File: src/rtl/svo_stream_raster.sv
// svo_stream_raster: VGA raster generator that consumes an SVO pixel
// AXI-stream and locks its start-of-frame beat to raster position (0,0).
//
// Ports:
//   oclk, resetn (sync, active-low)   pixel clock and reset
//   in_axis_tvalid/tready/tdata/tuser  pixel stream, tuser marks frame start
//   vga_hsync, vga_vsync, vga_de       registered raster timing
//   vga_rgb                            registered pixel, 0 in blanking
//   locked                             high while the stream is aligned
//   frame_start                        pulse with displayed pixel (0,0)
//   underflow_cnt, resync_cnt          saturating event counters
//
// Build option: define SVO_RASTER_UNDERFLOW_MARK_EN to paint underflow and
// misaligned pixels magenta instead of black.
module svo_stream_raster #(
    parameter int BITS_PER_PIXEL = 12,
    parameter int H_ACTIVE       = 640,
    parameter int H_FP           = 16,
    parameter int H_SYNC         = 96,
    parameter int H_BP           = 48,
    parameter int V_ACTIVE       = 480,
    parameter int V_FP           = 10,
    parameter int V_SYNC         = 2,
    parameter int V_BP           = 33,
    parameter bit HSYNC_ACTIVE   = 1'b0,
    parameter bit VSYNC_ACTIVE   = 1'b0
) (
    input  logic                      oclk,
    input  logic                      resetn,
    input  logic                      in_axis_tvalid,
    output logic                      in_axis_tready,
    input  logic [BITS_PER_PIXEL-1:0] in_axis_tdata,
    input  logic                      in_axis_tuser,
    output logic                      vga_hsync,
    output logic                      vga_vsync,
    output logic                      vga_de,
    output logic [BITS_PER_PIXEL-1:0] vga_rgb,
    output logic                      locked,
    output logic                      frame_start,
    output logic [15:0]               underflow_cnt,
    output logic [7:0]                resync_cnt
);

    localparam int H_TOTAL = H_ACTIVE + H_FP + H_SYNC + H_BP;
    localparam int V_TOTAL = V_ACTIVE + V_FP + V_SYNC + V_BP;
    // One spare count so the sync-end bound fits even with a zero back porch
    localparam int HW = $clog2(H_TOTAL + 1);
    localparam int VW = $clog2(V_TOTAL + 1);

    localparam logic [HW-1:0] H_ACT  = HW'(H_ACTIVE);
    localparam logic [HW-1:0] H_SS   = HW'(H_ACTIVE + H_FP);
    localparam logic [HW-1:0] H_SE   = HW'(H_ACTIVE + H_FP + H_SYNC);
    localparam logic [HW-1:0] H_LAST = HW'(H_TOTAL - 1);
    localparam logic [VW-1:0] V_ACT  = VW'(V_ACTIVE);
    localparam logic [VW-1:0] V_SS   = VW'(V_ACTIVE + V_FP);
    localparam logic [VW-1:0] V_SE   = VW'(V_ACTIVE + V_FP + V_SYNC);
    localparam logic [VW-1:0] V_LAST = VW'(V_TOTAL - 1);

`ifdef SVO_RASTER_UNDERFLOW_MARK_EN
    localparam int C = BITS_PER_PIXEL / 3;
    localparam logic [BITS_PER_PIXEL-1:0] FILL =
        {{C{1'b1}}, {C{1'b0}}, {C{1'b1}}};
`else
    localparam logic [BITS_PER_PIXEL-1:0] FILL = '0;
`endif

    typedef enum logic [1:0] {
        SYNC_WAIT,
        ALIGN,
        RUN
    } state_t;

    state_t state, state_n;

    logic [HW-1:0] h;
    logic [VW-1:0] v;
    logic act, at0, pop, under, resync, fs_n;
    logic [BITS_PER_PIXEL-1:0] rgb_n;

    assign act = (h < H_ACT) && (v < V_ACT);
    assign at0 = (h == '0) && (v == '0);
    assign pop = in_axis_tvalid && in_axis_tready;

    // Underflow wins over a tuser mismatch: with tvalid low there is no beat
    assign under  = (state == RUN) && act && !in_axis_tvalid;
    assign resync = (state == RUN) && act && in_axis_tvalid &&
                    ((in_axis_tuser && !at0) || (at0 && !in_axis_tuser));

    assign locked = (state == RUN);

    always_comb begin
        state_n        = state;
        in_axis_tready = 1'b0;
        if (resetn) begin
            unique case (state)
                SYNC_WAIT: begin
                    in_axis_tready = in_axis_tvalid && !in_axis_tuser;
                    if (in_axis_tvalid && in_axis_tuser)
                        state_n = ALIGN;
                end
                ALIGN: begin
                    in_axis_tready = at0;
                    if (at0 && in_axis_tvalid)
                        state_n = RUN;
                end
                RUN: begin
                    in_axis_tready = act &&
                        !(in_axis_tuser && !at0) &&
                        !(at0 && !in_axis_tuser);
                    if (resync)
                        state_n = SYNC_WAIT;
                end
                default: state_n = SYNC_WAIT;
            endcase
        end
    end

    // Beats discarded while hunting for SOF are never shown
    always_comb begin
        rgb_n = '0;
        fs_n  = 1'b0;
        if (act && state != SYNC_WAIT) begin
            if (pop) begin
                rgb_n = in_axis_tdata;
                fs_n  = at0;
            end else if (state == RUN) begin
                rgb_n = FILL;
            end
        end
    end

    always_ff @(posedge oclk) begin
        if (!resetn) begin
            state         <= SYNC_WAIT;
            h             <= '0;
            v             <= '0;
            vga_de        <= 1'b0;
            vga_rgb       <= '0;
            vga_hsync     <= ~HSYNC_ACTIVE;
            vga_vsync     <= ~VSYNC_ACTIVE;
            frame_start   <= 1'b0;
            underflow_cnt <= '0;
            resync_cnt    <= '0;
        end else begin
            state <= state_n;
            if (h == H_LAST) begin
                h <= '0;
                v <= (v == V_LAST) ? '0 : v + 1'b1;
            end else begin
                h <= h + 1'b1;
            end
            vga_de      <= act;
            vga_rgb     <= rgb_n;
            frame_start <= fs_n;
            vga_hsync   <= (h >= H_SS && h < H_SE) ?
                           HSYNC_ACTIVE : ~HSYNC_ACTIVE;
            vga_vsync   <= (v >= V_SS && v < V_SE) ?
                           VSYNC_ACTIVE : ~VSYNC_ACTIVE;
            if (under && underflow_cnt != '1)
                underflow_cnt <= underflow_cnt + 1'b1;
            if (resync && resync_cnt != '1)
                resync_cnt <= resync_cnt + 1'b1;
        end
    end

endmodule

File: config.mk
export PLATFORM = asap7
export DESIGN_NAME = svo_stream_raster
export DESIGN_NICKNAME = d
export VERILOG_FILES = /design/src/rtl/svo_stream_raster.sv
export SDC_FILE = /design/constraint.sdc
export NUM_CORES = 1
export LEC_CHECK = 0
export ABC_AREA = 1
export BUFFER_PORTS_ARGS = -buffer_cell BUFx4_ASAP7_75t_R
export CAP_MARGIN = 15
export CORE_MARGIN = 1
export CORE_UTILIZATION = 55
export CORNER = BC
export CTS_BUF_LIST = BUFx16f_ASAP7_75t_R
export DETAILED_ROUTE_END_ITERATION = 10
export PLACE_DENSITY = 0.78
export SLEW_MARGIN = 30
export SYNTH_ARGS = -nofsm -noshare
export SYNTH_HDL_FRONTEND = slang
export SYNTH_SLANG_ARGS = --single-unit
File: constraint.sdc
# times in ps, capacitances in fF
create_clock -name oclk -period 460 [get_ports oclk]
set_input_delay 46 -clock oclk [delete_from_list [all_inputs] [get_ports oclk]]
set_output_delay 46 -clock oclk [all_outputs]
set_load 1 [all_outputs]
Word level (Yosys, flattened, before mapping)
Index checks and enable logic that the tools add are counted.
- magnitude comparators: 6
- multiplexer cells: 9
- bitwise gates (word level): 1
- reductions and logical operators: 32
- add/subtract/negate cells: 4
- eq/ne operators: 9
- operators by type and width (operator ; count):
    adder 10 x 1 -> 10 bit, second input constant ; 2
    equality test 10 bit, second input constant ; 2
    logical NOT 10 bit ; 2
    less-than comparator 10 bit, second input constant ; 2
    less-than comparator 10 x 9 -> 1 bit, second input constant ; 2
    logical AND 1 bit ; 19
    adder 16 x 1 -> 16 bit, second input constant ; 1
    inequality test 16 bit, second input constant ; 1
    greater-or-equal comparator 10 bit, second input constant ; 1
    greater-or-equal comparator 10 x 9 -> 1 bit, second input constant ; 1
    2-to-1 mux 10 bit ; 1
    adder 8 x 1 -> 8 bit, second input constant ; 1
    inequality test 8 bit, second input constant ; 1
    2-to-1 mux 2 bit ; 3
    one-hot mux 2 bit (3 select lines) ; 1
    AND reduction 3 bit ; 2
    logical NOT 1 bit ; 5
    inequality test 2 bit, second input constant ; 2
    2-to-1 mux 1 bit ; 3
    one-hot mux 1 bit (3 select lines) ; 1
    equality test 2 x 1 -> 1 bit, second input constant ; 1
    equality test 2 bit, second input constant ; 1
    logical NOT 2 bit ; 1
    inequality test 2 x 1 -> 1 bit, second input constant ; 1
    other kinds (4) ; 4
- register bits after elaboration: 62
- output and inout port bits: 42
- bits of input ports: 16
- logic and storage cells: 71

Longest topological paths before layout
- depth in word-level cells: 11
- mapped depth: 10
- gate-level depth less buffers: 9

Worst setup path before layout
Ideal clock, no wire load.
- path kind: reg-to-output
- start point: reg v[0]
- end point: out in_axis_tready
- setup slack: 221.7 ps
- required time: 414.0 ps
- path buffers: 1
- cell stages (with the launch flop): 9
- arrival time: 192.3 ps
- cell sequence: DFFHQNx1 > NAND2x1 > NOR2x1 > NAND2x1 > NOR2x2 > AO21x1 > OAI21x1 > BUFx12f > INVx2
- word-level cells in the longest chain between the ends: 9
- elaborated cells between the ends (all ways): 13
- classes of those cells: 1 x order compare; 2 x mux; 10 x reduce/logical
- ends and longest elaborated chain (item ; RTL line ; source):
    start: declaration ; 76 ; logic [VW-1:0] v;
    start signal: assignment ; 148 ; v <= (v == V_LAST) ? '0 : v + 1'b1;
    parallel branches: the longest is 7 deep, another holds less-than comparator 10 x 9 -> 1 bit ; -- ;
    one-hot mux 1 bit (3 select lines) (*) ; 95 ; unique case (state)
    2-to-1 mux 1 bit (*) ; 94 ; if (resetn) begin
    end: declaration ; 31 ; output logic in_axis_tready,
Mark *: on every way between the ends.

Worst setup path in the final report
- start point: reg v[6]
- end point: out in_axis_tready
Same word-level chain as after synthesis.

==> metrics.md <==
| Metric | Value |
|---|---|
| Status | `completed` |
| Post-synth ARST share | `0` |
| Cell area after synthesis | `56.2 um^2` |
| Power density over cell area | `8220 nW/um^2` |
| DRT iter0 DRCs | `41` |
| Routability cong. | `0.519` |
| Vias in the first global route | `3,483` |
| Drt drc | `0` |
| Post-synthesis cell count | `442` |
| Number of diodes | `0` |
| Min Tclk post-route | `316 ps` |
| Worst Tran Pin Value | `189 ps` |
| Total GRT Usage | `0.0765` |
| Ys Warns | `1` |
| Hold/Removal Path Class | `input pin to flop` |
| Wirelength per Cell | `1.49 um` |
| Syn_area_per_cell | `0.127 um^2` |
| Count leader, synth | `INVx1` |
| Placed instance count | `557` |
| Critical path endpoint category | `output port` |
| Final core occ | `0.658` |
| Skew final | `4.05 ps` |
| Antenna Nets Post-Route | `0` |
| Crit path kind | `flop to output port` |
| Largest net degree at the start of global routing | `24` |
| Routed WL | `855 um` |
| Count of final hold-check violations | `0` |
| RSZ-0062 raised after global routing | `false` |
| First-pass GRT wire length | `1.49 mm` |
| Lkg Pwr | `0.0409 uW` |
| Ys flop type | `DFFHQNx1` |
| Initial Util | `0.560` |
| Area grow syn2layout | `17.4%` |
| CTS Hold Buffers Added | `0` |
| Synth Register Bits | `62` |
| CTS tree | `built` |
| CP required | `414 ps` |
| PostCTS Resize Cnt | `0` |
| Worst Path Arrival | `270 ps` |
| Worst-path clk slew | `8 ps` |
| Max_slew headroom | `0.408` |
| # IOs | `58` |
| Post-CTS setup buffers | `0` |
| Post-DP HPWL | `668 um` |
| Distinct cells, synth | `28` |
| Root buf cell | `BUFx16f` |
| Synth area leader | `DFFHQNx1` |
| Top cell type's share of synthesized area | `0.321` |
| Pins over their slew limit | `0` |
| Fmax | `3.16 GHz` |
| Share of the yosys chip area belonging to registers | `0.321` |
| Share of layout cells above drive strength 1 | `0.291` |
| Layout Cells excl Fill | `573` |
| Synth area leaders | `DFFHQNx1, NAND2x1, AOI21x1` |
| # clock sinks | `62` |
| Footprint of the multi-input gates | `32.4 um^2` |
| Via count | `3,495` |
| CTS Buf Count | `9` |
| Fill cells | `526` |
| Via-per-instance ratio | `6.10` |
| Initial DRT Pass Iterations | `4` |
| Tcrit/Tclk final | `0.687` |
| Commonest cells in the netlist | `INVx1, DFFHQNx1, NAND2x1` |
| Bufs on Longest Clock Path | `2` |
| CP Max Fanout | `14` |
| H-tree depth | `3` |
| Die span in x | `12.1 um` |
| Die height | `12.1 um` |
| Setup TNS | `0 ps` |
| Floorplan core area | `100 um^2` |
| Mapped Nets | `458` |
| FP Rows | `37` |
| Fin nets | `510` |
| Worst ir drop on vdd | `2.98 mV` |
| IO Port Bufs | `57` |
| FF+latch area | `18.1 um^2` |
| Final setup viols | `0` |
| Worst-Skew Late Latency | `38 ps` |
| Crit start category | `flop` |
| Total grt overflow | `0` |
| Die area | `147 um^2` |
| Max-Cap Viols | `0` |
[final timing paths]
kind | cells after the start | end | slack, ps | startpoint
max | 10 | in_axis_tready | 144 | v[6]$_SDFFE_PN0P_
max reg2reg | 8 | h[2]$_SDFF_PP0_ | 189 | h[0]$_SDFF_PP0_
min | 3 | vga_rgb[11]$_SDFF_PN0_ | 32 | in_axis_tdata[11]
min reg2reg | 1 | underflow_cnt[15]$_SDFFE_PN0P_ | 37 | underflow_cnt[15]$_SDFFE_PN0P_
[power by group]
part           switching [uW]  internal, uW
Combinational            23.0          14.2
Sequential               1.45           208
Clock                    96.5           200
Total                     121           422
[layout by cell type, fill, tap and decap left out, types with 10 or more instances in the layout]
cell,n
XOR2x2,14
NAND2x1,46
OA21x2,10
BUFx16f,10
BUFx4,57
NOR2x1,45
AOI21x1,34
AND2x2,16
INVx1,84
AND3x1,16
NAND3x1,14
OAI21x1,28
DFFHQNx1,62
NOR3x2,10
[state kept, by name (all words and copies together), names as in the netlist]
signal,cells
vga_vsync,1
state,2
vga_hsync,1
frame_start,1
vga_de,1
underflow_cnt,16
vga_rgb,12
h,10
resync_cnt,8
v,10
[per-stage QoR]
| stage | setup WS (ps) | hold slack, ps | power [uW] | cell area [um^2] |
|---|---|---|---|---|
| global route | 132 | 30.0 | 554 | 66.0 |
| floorplan | 222 | 35.4 | 244 | 56.2 |
| detailed placement | 185 | 37.0 | 251 | 62.5 |
| finish | 144 | 31.6 | 543 | 66.0 |
| global placement | 189 | 36.8 | 251 | 62.5 |
| CTS | 145 | 30.5 | 546 | 66.0 |
[logic make-up after synthesis]
kind of cell              after synthesis  synth area share
AOI/OAI and AO/OA                      78             0.156
DFF                                    62             0.321
xor gates and xnor gates               14            0.0399
buffers and inverters                 105             0.103
and+or+nand+nor                       183             0.380
[per-layer routing]
metal	track usage	vias up	wire length [um]	part of all wire
M3	0.156	139	437	0.51
M1	-	1468	-	-
M4	0.0195	54	41	0.048
M7	0	-	0	0
M6	0	0	3	0.0035
M2	0.160	1832	326	0.38
M5	0.0388	2	46	0.054
[critical path: stages, from the launching register on]
cell and delay (ps):
DFFHQNx1 59, NAND2x2 24, NOR2x2 17, INVx1 11, NOR2x1 11, NAND3x1 16, AOI21x1 10, OAI21x1 9
BUFx3 42, INVx2 8, BUFx4 20
[final cells by class]
class	instances	area share
Timing Repair Buffer	59	0.0908
Inverter	87	0.0587
Multi-Input combinational cell	275	0.490
Clock inverter	6	0.00508
Sequential cell	62	0.274
Tap cell	74	0.0327
Clock buffer	10	0.0486
(Power assumes the default switching activity.)
